<file path="src/rtl/health_tracker.sv">
// health_tracker: per-player health/block meters driven by entry into
// hitstun/blockstun, with block regeneration, sticky knockout flags,
// round-over freeze and a synchronous round restart.
// Optional feature macro: GUARD_BREAK_EN (blockstun entry on an empty block
// meter costs one health point when defined; no effect when undefined).
module health_tracker #(
    parameter int NUM_PLAYERS  = 2,
    parameter int STATE_W      = 4,
    parameter int HEALTH_MAX   = 3,
    parameter int BLOCK_MAX    = 3,
    parameter int S_HITSTUN    = 9,
    parameter int S_BLOCKSTUN  = 10,
    parameter int REGEN_CYCLES = 60,
    parameter int MW           = 8
) (
    input  logic                           clk,
    input  logic                           rst,
    input  logic [NUM_PLAYERS*STATE_W-1:0] player_state,
    input  logic                           round_start,
    output logic [NUM_PLAYERS*MW-1:0]      health,
    output logic [NUM_PLAYERS*MW-1:0]      block,
    output logic [NUM_PLAYERS-1:0]         ko,
    output logic                           round_over
);

    // Timer only needs to count up to REGEN_CYCLES-1.
    localparam int TW = (REGEN_CYCLES > 1) ? $clog2(REGEN_CYCLES) : 1;

    localparam logic [MW-1:0]      HMAX      = MW'(HEALTH_MAX);
    localparam logic [MW-1:0]      BMAX      = MW'(BLOCK_MAX);
    localparam logic [MW-1:0]      M_ZERO    = {MW{1'b0}};
    localparam logic [MW-1:0]      M_ONE     = MW'(1);
    localparam logic [TW-1:0]      T_ZERO    = {TW{1'b0}};
    localparam logic [TW-1:0]      T_ONE     = TW'(1);
    localparam logic [TW-1:0]      T_LAST    = TW'(REGEN_CYCLES - 1);
    localparam logic [STATE_W-1:0] ST_HIT    = STATE_W'(S_HITSTUN);
    localparam logic [STATE_W-1:0] ST_BLK    = STATE_W'(S_BLOCKSTUN);

    logic [NUM_PLAYERS*STATE_W-1:0] prev_r;
    logic [NUM_PLAYERS*MW-1:0]      health_r;
    logic [NUM_PLAYERS*MW-1:0]      block_r;
    logic [NUM_PLAYERS*TW-1:0]      timer_r;
    logic [NUM_PLAYERS-1:0]         ko_r;
    logic                           round_over_r;

    logic [NUM_PLAYERS*MW-1:0]      health_nxt_s;
    logic [NUM_PLAYERS*MW-1:0]      block_nxt_s;
    logic [NUM_PLAYERS*TW-1:0]      timer_nxt_s;
    logic [NUM_PLAYERS-1:0]         ko_nxt_s;

    genvar g;
    generate
        for (g = 0; g < NUM_PLAYERS; g = g + 1) begin : g_player
            logic [STATE_W-1:0] cur_s;
            logic [STATE_W-1:0] prev_s;
            logic [MW-1:0]      hp_s;
            logic [MW-1:0]      bk_s;
            logic [TW-1:0]      tm_s;
            logic               hit_s;
            logic               blk_s;
            logic               guard_s;
            logic               dec_s;
            logic [MW-1:0]      hp_nxt_s;
            logic [MW-1:0]      bk_nxt_s;
            logic [TW-1:0]      tm_nxt_s;

            assign cur_s  = player_state[g*STATE_W +: STATE_W];
            assign prev_s = prev_r[g*STATE_W +: STATE_W];
            assign hp_s   = health_r[g*MW +: MW];
            assign bk_s   = block_r[g*MW +: MW];
            assign tm_s   = timer_r[g*TW +: TW];

            // Entry edges: stun state now, different state on the previous edge.
            assign hit_s = (cur_s == ST_HIT) && (prev_s != ST_HIT);
            assign blk_s = (cur_s == ST_BLK) && (prev_s != ST_BLK);

`ifdef GUARD_BREAK_EN
            // Blocking with an empty meter breaks the guard and costs health.
            assign guard_s = blk_s && (bk_s == M_ZERO);
`else
            assign guard_s = 1'b0;
`endif

            assign dec_s = hit_s | guard_s;

            // Health next value: saturating decrement on hit or guard break.
            always_comb begin
                hp_nxt_s = hp_s;
                if (dec_s && (hp_s != M_ZERO)) begin
                    hp_nxt_s = hp_s - M_ONE;
                end else begin
                    hp_nxt_s = hp_s;
                end
            end

            // Block meter and regen timer next values.
            always_comb begin
                bk_nxt_s = bk_s;
                tm_nxt_s = tm_s;
                if (blk_s) begin
                    tm_nxt_s = T_ZERO;
                    if (bk_s != M_ZERO) begin
                        bk_nxt_s = bk_s - M_ONE;
                    end else begin
                        bk_nxt_s = bk_s;
                    end
                end else if ((cur_s == ST_BLK) || (bk_s >= BMAX)) begin
                    tm_nxt_s = T_ZERO;
                    bk_nxt_s = bk_s;
                end else if (tm_s == T_LAST) begin
                    tm_nxt_s = T_ZERO;
                    bk_nxt_s = bk_s + M_ONE;
                end else begin
                    tm_nxt_s = tm_s + T_ONE;
                    bk_nxt_s = bk_s;
                end
            end

            assign health_nxt_s[g*MW +: MW] = hp_nxt_s;
            assign block_nxt_s[g*MW +: MW]  = bk_nxt_s;
            assign timer_nxt_s[g*TW +: TW]  = tm_nxt_s;
            assign ko_nxt_s[g]              = ko_r[g] | (hp_nxt_s == M_ZERO);
        end
    endgenerate

    // State register: reset, round restart, freeze, or normal update.
    always_ff @(posedge clk or posedge rst) begin
        if (rst) begin
            prev_r       <= {(NUM_PLAYERS*STATE_W){1'b0}};
            health_r     <= {NUM_PLAYERS{HMAX}};
            block_r      <= {NUM_PLAYERS{BMAX}};
            timer_r      <= {(NUM_PLAYERS*TW){1'b0}};
            ko_r         <= {NUM_PLAYERS{1'b0}};
            round_over_r <= 1'b0;
        end else if (round_start) begin
            // Held stun across the restart must not count as a fresh entry.
            prev_r       <= player_state;
            health_r     <= {NUM_PLAYERS{HMAX}};
            block_r      <= {NUM_PLAYERS{BMAX}};
            timer_r      <= {(NUM_PLAYERS*TW){1'b0}};
            ko_r         <= {NUM_PLAYERS{1'b0}};
            round_over_r <= 1'b0;
        end else if (round_over_r) begin
            // Frozen: meters hold, entry tracking continues.
            prev_r       <= player_state;
            health_r     <= health_r;
            block_r      <= block_r;
            timer_r      <= timer_r;
            ko_r         <= ko_r;
            round_over_r <= round_over_r;
        end else begin
            prev_r       <= player_state;
            health_r     <= health_nxt_s;
            block_r      <= block_nxt_s;
            timer_r      <= timer_nxt_s;
            ko_r         <= ko_nxt_s;
            round_over_r <= |ko_nxt_s;
        end
    end

    assign health     = health_r;
    assign block      = block_r;
    assign ko         = ko_r;
    assign round_over = round_over_r;

endmodule

</file>
<file path="config.mk">
export PLATFORM = ihp-sg13g2
export DESIGN_NAME = health_tracker
export DESIGN_NICKNAME = d
export VERILOG_FILES = /design/src/rtl/health_tracker.sv
export SDC_FILE = /design/constraint.sdc
export NUM_CORES = 1
export LEC_CHECK = 0
export ABC_CLOCK_PERIOD_IN_PS = 1720
export BUFFER_PORTS_ARGS = -buffer_cell sg13g2_buf_4
export CORE_UTILIZATION = 50
export CTS_CLUSTER_DIAMETER = 100
export CTS_CLUSTER_SIZE = 6
export DETAILED_ROUTE_END_ITERATION = 10
export GPL_TIMING_DRIVEN = 0
export PLACE_DENSITY = 0.83
export SLEW_MARGIN = 20
export SYNTH_ARGS = -nofsm -noshare
export SYNTH_HDL_FRONTEND = slang
export SYNTH_SLANG_ARGS = --single-unit
</file>
<file path="constraint.sdc">
create_clock -name clk -period 1.72 [get_ports clk]
set_input_delay 0.344 -clock clk [delete_from_list [all_inputs] [get_ports clk]]
set_output_delay 0.344 -clock clk [all_outputs]
set_load 0.05 [all_outputs]
</file>
==> flow_metrics.py, run 1 <==
metrics = {
    "yosys": {
        "syn_area_um2": 5160,
        "dominantRegCellSynth": "sg13g2_dfrbpq_1",
        "synthesis.area_per_instance_um2": 16.4,
        "ys_top_cells_by_area": "sg13g2_dfrbpq_1 (52%), sg13g2_nor2_1 (6.6%), sg13g2_xnor2_1 (4.2%)",
        "yosys.area.top_type_share_pct": 52.3,
        "synthMostInstantiatedCell": "sg13g2_dfrbpq_1",
        "ys_seq_elements": 55,
        "synth_largest_area_cell": "sg13g2_dfrbpq_1",
        "ys_warn_count": 1,
        "synth_sequential_area_ratio_pct": 52.3,
        "post_synth_inst_count": 315,
        "top_cells_by_count_synth": "sg13g2_dfrbpq_1 (55), sg13g2_nor2_1 (47), sg13g2_inv_1 (25), sg13g2_nand2_1 (25), sg13g2_a21oi_1 (18)",
        "ys_types": 25,
        "synth_nets": 326,
    },
    "drt": {
        "via_per_inst": 6.08,
        "route.vias.total": 2360,
        "final_antenna_net_count": 0,
        "routedWlPerCell_um": 23.5,
        "route.final.wire_length_um": 9130,
        "detail_route.drc_violations": 0,
        "number_of_detailed_routing_iterations_run_before_antenna_repair": 4,
        "detailedRoute.firstIterationViolations": 113,
    },
    "worst_hold_path": {
        "whs_endpoint": "prev_r[3]$_DFF_PP0_",
        "holdPathStages": 1,
        "min_from": "player_state[3]",
        "holdCritPathClass": "primary input to register",
    },
    "global_route": {
        "first_global_vias": 2423,
        "grt_total_usage_pct": 7.15,
        "globalRoute.totalOverflow": 0,
        "grt_start_max_net_pins": 9,
        "grt_antenna_before_repair": 0,
        "grt_pass1_wl_um": 14900,
    },
    "setup_path": {
        "critical_path.n_buffers_inverters": 7,
        "crit-reg2reg-capture": "block[5]$_DFFE_PP0P_",
        "criticalPathCategory": "register to register",
        "max_stage_delay_ns": 0.19,
        "cp_top_family": "buffers and inverters",
        "timing.critical_path.from_type": "register",
        "crit_top_cell": "sg13g2_buf_2",
        "critPathRequiredTime_ns": 1.84,
        "worst_reg2reg_path_length_in_cells": 11,
        "endpoint_kind": "register",
        "cell_type_of_the_slowest_stage_on_the_worst_timing_path": "sg13g2_dfrbpq_1",
        "worstPathArrival_ns": 1.65,
        "worst_path_max_fanout": 8,
        "path_cells": "buf_2 -> buf_1 -> inv_1 -> buf_2 -> buf_2 -> nand4_1 -> o21ai_1 -> buf_2 -> buf_2 -> nand4_1 -> mux2_1",
        "r2r-start": "round_over$_DFF_PP0_",
        "worst_reg_to_reg_setup_slack_ns": 0.19,
    },
    "power": {
        "power.share.sequential_pct": 74.4,
        "cell_internal_pwr_w": 0.00199,
        "power_per_cell_area_nw_per_um2": 386,
        "max-vdd-ir-drop_mv": 2.60,
        "pwr-share-clk_pct": 19.7,
        "cellLeakagePower_nw": 276,
        "power_switching_share_pct": 15.5,
        "net-switching-power_w": 0.000363,
        "share_comb_of_total_power_pct": 5.9,
    },
    "placed_design": {
        "buffer_ports.inserted": 44,
        "gp_routability_congestion": 0.493,
        "dp_cell_count": 376,
        "placement.setup.worst_slack_ns": 0.0498,
        "detailed_place_hpwl_um": 7130,
    },
    "floorplanning": {
        "dieArea_um2": 18600,
        "initial_utilization_pct": 51.8,
        "rows": 26,
        "die_h_um": 137,
        "die_x_um": 137,
        "ios": 46,
        "placeableCoreArea_um2": 9950,
        "well_tap_count": 0,
    },
    "timing": {
        "rsz0062_at_grt": "no",
        "worst_slack_ns": 0.188,
        "finalClockSkew_ns": 0.00501,
        "slew_headroom_pct": 86.4,
        "report.final.hold_viol_count": 0,
        "fanout_violations": 0,
        "report.final.setup_viol": 0,
        "max_freq_mhz": 653,
        "fin_crit_sh_pct": 89.1,
        "timing.final.crit_period_ns": 1.53,
        "fin_setup_tns_ns": 0,
        "worst_hold_slack_ns": 0.197,
        "drv_slew": 0,
        "timing_worst_slew_pin_value_ns": 0.341,
    },
    "run_status": {
        "result_of_the_run": "finished clean",
    },
    "finish": {
        "area_growth_pct": 17.9,
        "nets": 400,
        "instances_no_fill": 388,
        "antennaDiodeCount": 0,
        "multi_input_comb_area_um2": 2260,
        "final_core_utilization_pct": 61.1,
        "fillCellCount": 506,
        "drive_above_1_share_pct": 15.7,
        "register_area_um2": 2690,
    },
    "job": {
        "cap_viol_max_count": 0,
    },
    "clocking": {
        "cts_tree": "built",
        "clkLatencyLatePin_ns": 0.24,
        "cts_sinks": 55,
        "path_clk_slew_ns": 0.05,
        "number_of_buffers_created_by_cts": 9,
        "h_tree_depth_reported_by_cts": 3,
        "clock_tree.buffer_depth": 2,
        "ctsRootBufferMaster": "sg13g2_buf_4",
    },
}
-- flip-flops by register name (all words and copies together), names as in the netlist --
register	count
block	16
health	16
timer_r	12
prev_r	8
ko	2
round_over	1
-- timing repair --
action | 4_1_cts | 5_1_grt
gates resized for setup | 0 | 2
setup endpoints to repair | 0 | 11
setup buffers | 0 | 2
hold buffers | 0 | 0
-- cells by family after synthesis --
family / count (synthesis) / share of synthesized area, %
AOI/OAI and AO/OA: 37 / 6.86
xor gates and xnor gates: 21 / 5.91
buffers and inverters: 34 / 4.01
DFF: 55 / 52.3
muxes: 9 / 3.17
and+or+nand+nor: 159 / 27.8
-- cells in the final DEF, fill, tap and decap left out, drive strengths merged --
cell	Yosys	layout
buf	9	81
dfrbpq	55	55
nor2	47	47
inv	25	26
nand2	25	25
a21oi	18	18
nand3	17	17
xnor2	15	15
nor4	13	13
nor2b	12	12
o21ai	12	12
nor3	11	11
mux2	9	9
nand2b	6	6
xor2	6	6
or3	6	6
nand4	6	6
nand3b	5	5
and2	5	5
and3	4	4
a22oi	4	4
a21o	3	3
and4	2	2
-- power groups by stage --
stage	Combinational, W	Sequential, W	Clock [W]
after floorplan	0.0000780	0.00178	0
after global placement	0.000127	0.00178	0
after detailed placement	0.000139	0.00177	0
after CTS	0.000139	0.00175	0.000470
after global routing	0.000153	0.00175	0.000512
final	0.000138	0.00175	0.000462
-- per-layer routing --
| metal | GRT usage (%) | vias to the layer above | wire length, µm |
|---|---|---|---|
| Metal1 | - | 1256 | - |
| Metal2 | 18.9 | 1049 | 4840 |
| Metal3 | 10.6 | 53 | 3870 |
| Metal4 | 0.101 | 2 | 391 |
| Metal5 | 0 | - | 27 |
-- final cells by class --
type / instances / share of cell area [%]
Buffer: 9 / 1.16
Clock inverter: 1 / 0.0895
Inverter: 25 / 2.24
Clock buffer: 9 / 2.15
Timing Repair Buffer: 63 / 13.0
Sequential cell: 55 / 44.3
Multi-Input combinational cell: 226 / 37.1
-- worst register-to-register path, delay by kind of cell, from the launching register on --
kind | cells | stage delay (ns)
buf+inv | 7 | 0.76
flops | 1 | 0.19
mux | 1 | 0.16
compound gates | 1 | 0.07
simple gates | 2 | 0.25
-- per-stage QoR --
step	cell area (µm²)	total power [W]
finish	6080	0.00235
global route	6080	0.00241
CTS	6050	0.00236
detailed placement	5920	0.00191
global placement	5800	0.00190
floorplan	5160	0.00186
-- worst max-delay path by stage --
stage | startpoint | end | slack [ns] | cells after the start
2_1_floorplan | rst | block[0]$_DFFE_PP1P_ | 0.20 | 1
3_3_place_gp | rst | health[5]$_DFFE_PP0P_ | -0.19 | 2
3_5_place_dp | round_over$_DFF_PP0_ | health[6]$_DFFE_PP0P_ | 0.05 | 9
4_1_cts | round_over$_DFF_PP0_ | health[6]$_DFFE_PP0P_ | 0.04 | 9
5_1_grt | round_over$_DFF_PP0_ | block[5]$_DFFE_PP0P_ | 0.06 | 11
6_report | round_over$_DFF_PP0_ | block[5]$_DFFE_PP0P_ | 0.19 | 11
Power figures use the tool's default switching activity.
==> run 2: changes to the inputs <==
ABC_CLOCK_PERIOD_IN_PS = 1250   (was 1720)
PLACE_DENSITY = 0.86   (was 0.83)
clock period = 1.25 ns   (was 1.72 ns; I/O delays follow)
==> run 2 against run 1 <==
The flow now finishes with violations (negative setup slack); count of clock-buffer cells in the layout rose by 5; cell area rose by 8.1%; register-to-register slack got worse by 0.22 ns; maximum frequency rose by 20%; critical path depth fell by 3; clock skew rose by 0.0035 ns; final cell count rose by 8.2%; sequential share of layout area fell by 2.9 points; combinational power rose by 54%; utilization rose by 4.9 points; sequential cell count did not move; largest power group unchanged.
==> flow_metrics.py, run 2 (synthesized netlist as in run 1, its figures left out) <==
metrics = {
    "run_status": {
        "result_of_the_run": "finished with violations",
        "violations": "negative setup slack",
    },
    "clocking": {
        "h_tree_depth_reported_by_cts": 3,
        "cts_sinks": 55,
        "cts.hold.buffers_added": 0,
        "ctsRootBufferMaster": "sg13g2_buf_4",
        "path_clk_slew_ns": 0.05,
        "clock_tree.buffer_depth": 2,
        "clkLatencyLatePin_ns": 0.24,
        "cts_tree": "built",
        "number_of_buffers_created_by_cts": 9,
    },
    "finish": {
        "fillCellCount": 472,
        "area_growth_pct": 27.4,
        "nets": 427,
        "antennaDiodeCount": 0,
        "instances_no_fill": 420,
        "layout_commonest_cell": "sg13g2_buf_4",
        "layout.cells.most_common_list": "sg13g2_buf_4 (53), sg13g2_buf_1 (51), sg13g2_nor2_1 (46)",
        "final_core_utilization_pct": 66.0,
        "drive_above_1_share_pct": 22.9,
    },
    "timing": {
        "timing.final.crit_period_ns": 1.28,
        "timing_worst_slew_pin_value_ns": 0.253,
        "report.final.hold_viol_count": 0,
        "rsz0062_at_grt": "yes",
        "drv_slew": 0,
        "finalClockSkew_ns": 0.00848,
        "worst_slack_ns": -0.0283,
        "fin_crit_sh_pct": 102,
        "fanout_violations": 0,
        "report.final.setup_viol": 3,
        "max_freq_mhz": 782,
        "slew_headroom_pct": 89.9,
    },
    "setup_path": {
        "timing.critical_path.from_type": "register",
        "max_stage_delay_ns": 0.20,
        "critical_path.n_buffers_inverters": 2,
        "worst_reg_to_reg_setup_slack_ns": -0.03,
        "worstPathArrival_ns": 1.40,
        "worst_path_max_fanout": 2,
        "cp_top_family": "simple AND/OR/NAND/NOR gates",
        "crit-reg2reg-capture": "block[5]$_DFFE_PP0P_",
        "critPathRequiredTime_ns": 1.37,
        "cell_type_of_the_slowest_stage_on_the_worst_timing_path": "sg13g2_dfrbpq_2",
        "worst_reg2reg_path_length_in_cells": 8,
        "r2r-start": "block[4]$_DFFE_PP0P_",
        "endpoint_kind": "register",
        "criticalPathCategory": "register to register",
        "path_cells": "nor4_2 -> nand2_1 -> or3_1 -> o21ai_1 -> buf_2 -> buf_1 -> nand4_1 -> mux2_1",
    },
    "placed_design": {
        "dp_cell_count": 377,
        "gp_routability_congestion": 0.487,
        "detailed_place_hpwl_um": 7460,
        "buffer_ports.inserted": 44,
    },
    "worst_hold_path": {
        "holdCritPathClass": "primary input to register",
        "holdPathStages": 1,
        "whs_endpoint": "prev_r[3]$_DFF_PP0_",
        "min_from": "player_state[3]",
    },
    "floorplanning": {
        "die_h_um": 137,
        "rows": 26,
        "initial_utilization_pct": 51.8,
        "dieArea_um2": 18600,
        "placeableCoreArea_um2": 9950,
        "ios": 46,
        "die_x_um": 137,
        "well_tap_count": 0,
    },
    "drt": {
        "route.final.wire_length_um": 10300,
        "route.vias.total": 2594,
        "via_per_inst": 6.18,
        "number_of_detailed_routing_iterations_run_before_antenna_repair": 4,
        "routedWlPerCell_um": 24.6,
        "final_antenna_net_count": 0,
        "detailedRoute.firstIterationViolations": 208,
        "detail_route.drc_violations": 0,
    },
    "global_route": {
        "grt_total_usage_pct": 7.52,
        "grt_antenna_before_repair": 0,
        "grt_start_max_net_pins": 9,
        "grt_pass1_wl_um": 15500,
        "first_global_vias": 2348,
        "globalRoute.totalOverflow": 0,
    },
    "power": {
        "power_per_cell_area_nw_per_um2": 506,
        "cellLeakagePower_nw": 256,
        "power.share.sequential_pct": 72.5,
        "pwr-share-clk_pct": 21.1,
        "net-switching-power_w": 0.000533,
        "max-vdd-ir-drop_mv": 3.52,
        "share_comb_of_total_power_pct": 6.4,
        "cell_internal_pwr_w": 0.00279,
        "power_switching_share_pct": 16.0,
        "power.total_w": 0.00332,
    },
    "job": {
        "cap_viol_max_count": 0,
    },
}
run 2: cell types whose count changed in the layout (fill, tap and decap cells not counted), sizes merged:
cell	change
buf	+32
run 2: power by group through the flow:
stage	clock (W)	sequential [W]	combinational [W]
2_1_floorplan	0	0.00245	0.000108
3_3_place_gp	0	0.00244	0.000177
3_5_place_dp	0	0.00244	0.000194
4_1_cts	0.000710	0.00241	0.000205
5_1_grt	0.000782	0.00241	0.000232
6_report	0.000703	0.00241	0.000212
run 2: worst max-delay path by stage:
stage	from	end	slack (ns)	cells after the start
6_report	block[4]$_DFFE_PP0P_	block[5]$_DFFE_PP0P_	-0.03	8
5_1_grt	block[4]$_DFFE_PP0P_	block[5]$_DFFE_PP0P_	-0.12	8
4_1_cts	block[3]$_DFFE_PP0P_	block[5]$_DFFE_PP0P_	0.0001	8
3_5_place_dp	round_over$_DFF_PP0_	health[6]$_DFFE_PP0P_	-0.46	9
3_3_place_gp	player_state[3]	block[5]$_DFFE_PP0P_	-0.26	7
2_1_floorplan	block[5]$_DFFE_PP0P_	block[5]$_DFFE_PP0P_	-0.02	7
run 2: metal layers:
layer / track usage (%) / part of all wire (%) / wire (µm)
Metal5: 0 / 0 / 0
Metal4: 0.127 / 5.2 / 532
Metal3: 10.6 / 39 / 4050
Metal2: 20.6 / 56 / 5740
run 2: timing repair:
item,CTS,global route
gates resized for setup,18,16
setup endpoints to repair,31,16
setup buffers,13,16
pin swaps,5,11
run 2: final cells by class:
class	instances	area [µm²]	area share (%)
clock buffers	14	167	2.54
inverters	25	140	2.13
multi-input cells	226	2370	36.0
plain buffers	8	78.0	1.19
flip-flops and latches	55	2720	41.4
repair buffers	91	1090	16.6
clock inverters	1	5.44	0.0829
run 2: through the flow:
| stage | hold slack [ns] | cell area, µm² | setup TNS, ns | setup slack [ns] |
|---|---|---|---|---|
| floorplan | 0.282 | 5220 | -0.0327 | -0.0167 |
| global route | 0.0675 | 6570 | -0.606 | -0.124 |
| CTS | 0.0890 | 6390 | 0 | 0.000123 |
| finish | 0.102 | 6570 | -0.0350 | -0.0283 |
| detailed placement | 0.301 | 5990 | -8.04 | -0.461 |
| global placement | 0.279 | 5860 | -2.62 | -0.256 |
==> run 3: changes to the inputs <==
BUFFER_PORTS_ARGS = not set   (was -buffer_cell sg13g2_buf_4)
DONT_BUFFER_PORTS = 1   (was not set)
PLACE_DENSITY = 0.8   (was 0.86)
==> run 3 against run 2 <==
The flow still finishes with violations (negative setup slack); non-clock buffer count shrank 44; setup slack lost 0.14 ns; maximum frequency is 9.6% lower; via count is 7.6% lower; critical path type unchanged; critical endpoint is now block[3]$_DFFE_PP0P_; largest cell class unchanged; largest power group unchanged.
==> flow_metrics.py, run 3 (synthesized netlist as in run 1, its figures left out) <==
metrics = {
    "global_route": {
        "first_global_vias": 2396,
        "grt_total_usage_pct": 7.72,
        "grt_pass1_wl_um": 15800,
        "globalRoute.totalOverflow": 0,
        "grt_antenna_before_repair": 0,
        "grt_start_max_net_pins": 9,
    },
    "timing": {
        "report.final.setup_viol": 17,
        "worst_slack_ns": -0.163,
        "timing.final.crit_period_ns": 1.41,
        "finalClockSkew_ns": 0.00599,
        "drv_slew": 0,
        "slew_headroom_pct": 86.4,
        "rsz0062_at_grt": "yes",
        "timing_worst_slew_pin_value_ns": 0.342,
        "worst_hold_slack_ns": 0.0354,
        "fin_crit_sh_pct": 113,
        "fanout_violations": 0,
        "report.final.hold_viol_count": 0,
        "max_freq_mhz": 707,
    },
    "worst_hold_path": {
        "holdCritPathClass": "primary input to register",
        "min_from": "player_state[5]",
    },
    "finish": {
        "instances_no_fill": 376,
        "layout_commonest_cell": "sg13g2_dfrbpq_1",
        "post-route-cell-area_um2": 6110,
        "antennaDiodeCount": 0,
        "layout.cells.most_common_list": "sg13g2_dfrbpq_1 (43), sg13g2_buf_1 (42), sg13g2_nor2_1 (40)",
        "area_growth_pct": 18.5,
        "nets": 383,
        "drive_above_1_share_pct": 18.6,
        "fillCellCount": 483,
    },
    "clocking": {
        "ctsRootBufferMaster": "sg13g2_buf_4",
        "clock_tree.buffer_depth": 2,
        "h_tree_depth_reported_by_cts": 3,
        "path_clk_slew_ns": 0.05,
        "number_of_buffers_created_by_cts": 9,
        "cts_sinks": 55,
        "cts.hold.buffers_added": 0,
        "clkLatencyLatePin_ns": 0.24,
        "cts_tree": "built",
    },
    "floorplanning": {
        "placeableCoreArea_um2": 9950,
        "well_tap_count": 0,
        "rows": 26,
        "ios": 46,
        "die_x_um": 137,
        "dieArea_um2": 18600,
        "die_h_um": 137,
        "initial_utilization_pct": 51.8,
    },
    "placed_design": {
        "buffer_ports.inserted": 0,
        "gp_routability_congestion": 0.490,
        "detailed_place_hpwl_um": 7040,
        "placed_area_um2": 5350,
        "dp_cell_count": 332,
    },
    "setup_path": {
        "cell_type_of_the_slowest_stage_on_the_worst_timing_path": "sg13g2_dfrbpq_2",
        "r2r-start": "block[5]$_DFFE_PP0P_",
        "timing.critical_path.from_type": "register",
        "critical_path.n_buffers_inverters": 2,
        "max_stage_delay_ns": 0.28,
        "endpoint_kind": "register",
        "path_cells": "nor4_2 -> nand2_1 -> or3_1 -> o21ai_1 -> buf_2 -> buf_8 -> nand3_1 -> mux2_1",
        "worstPathArrival_ns": 1.54,
        "cp_top_family": "simple AND/OR/NAND/NOR gates",
        "worst_setup_path_startpoint": "block[5]$_DFFE_PP0P_",
        "worst_path_max_fanout": 6,
        "critPathRequiredTime_ns": 1.37,
        "criticalPathCategory": "register to register",
    },
    "drt": {
        "detail_route.drc_violations": 0,
        "number_of_detailed_routing_iterations_run_before_antenna_repair": 4,
        "route.final.wire_length_um": 10100,
        "final_antenna_net_count": 0,
        "via_per_inst": 6.38,
        "routedWlPerCell_um": 26.9,
        "detailedRoute.firstIterationViolations": 205,
        "route.vias.total": 2397,
    },
    "run_status": {
        "violations": "negative setup slack",
        "result_of_the_run": "finished with violations",
    },
    "power": {
        "power.total_w": 0.00329,
        "cellLeakagePower_nw": 279,
        "power_per_cell_area_nw_per_um2": 538,
        "max-vdd-ir-drop_mv": 4.57,
    },
    "job": {
        "cap_viol_max_count": 0,
    },
}
-- run 3: cell count changes in the layout (fill, tap and decap cells not counted), moves of 3 or more --
cell	change
sg13g2_buf_2	+3
sg13g2_buf_8	+4
sg13g2_nor2_1	-6
sg13g2_buf_1	-9
sg13g2_nor2_2	+6
sg13g2_buf_4	-43
sg13g2_nor3_1	-4
sg13g2_nor3_2	+4
-- run 3: per-layer routing --
layer / part of all wire (%) / routed length [µm] / GRT usage [%]
Metal2: 58 / 5820 / 20.5
Metal3: 39 / 3960 / 11.4
Metal4: 3.2 / 327 / 0
Metal5: 0.049 / 5 / 0
-- run 3: report_power, final --
group,internal [W],total [W],switching (W)
registers,0.00240,0.00242,0.0000268
clock network,0.000313,0.000694,0.000381
logic,0.0000594,0.000172,0.000113
total,0.00277,0.00329,0.000521
-- run 3: path summary, 6_finish.rpt --
kind | to | slack [ns] | cells past startpoint
setup / recovery | block[3]$_DFFE_PP0P_ | -0.16 | 8
hold / removal | prev_r[5]$_DFF_PP0_ | 0.04 | 0
setup reg to reg | block[3]$_DFFE_PP0P_ | -0.16 | 8
hold reg to reg | timer_r[11]$_DFFE_PP0P_ | 0.34 | 2
max in group asynchronous | prev_r[7]$_DFF_PP0_ | 0.26 | 5
min in group asynchronous | timer_r[5]$_DFFE_PP0P_ | 0.27 | 2
-- run 3: cell type report --
class / count / area (µm²) / area share (%)
sequential: 55 / 2720 / 44.4
buffer: 9 / 123 / 2.02
multi-input combinational: 226 / 2420 / 39.7
clock inverter: 1 / 5.44 / 0.0891
timing repair buffer: 46 / 524 / 8.58
inverter: 25 / 151 / 2.46
clock buffer: 14 / 167 / 2.73
-- run 3: worst register-to-register path: cells and delay by family, from the launching register on --
kind / cells / stage delay (ns)
AND/OR/NAND/NOR: 4 / 0.57
AO/OA/AOI/OAI: 1 / 0.10
multiplexers: 1 / 0.17
buffers and inverters: 2 / 0.19
flip-flops: 1 / 0.28
-- run 3: timing repair --
action / in CTS / in global routing
pin swaps: 9 / 21
setup endpoints to repair: 39 / 41
setup buffers: 19 / 14
resized for setup: 34 / 25
-- run 3: metrics by stage --
step / setup TNS, ns / utilization (%) / worst slack, ns
final: -1.15 / 61.4 / -0.163
after global routing: -3.22 / 61.4 / -0.261
after CTS: -0.838 / 59.1 / -0.148
after detailed placement: -10.38 / 53.7 / -0.536
after global placement: -1.66 / 52.5 / -0.180
after floorplan: -0.0327 / - / -0.0167
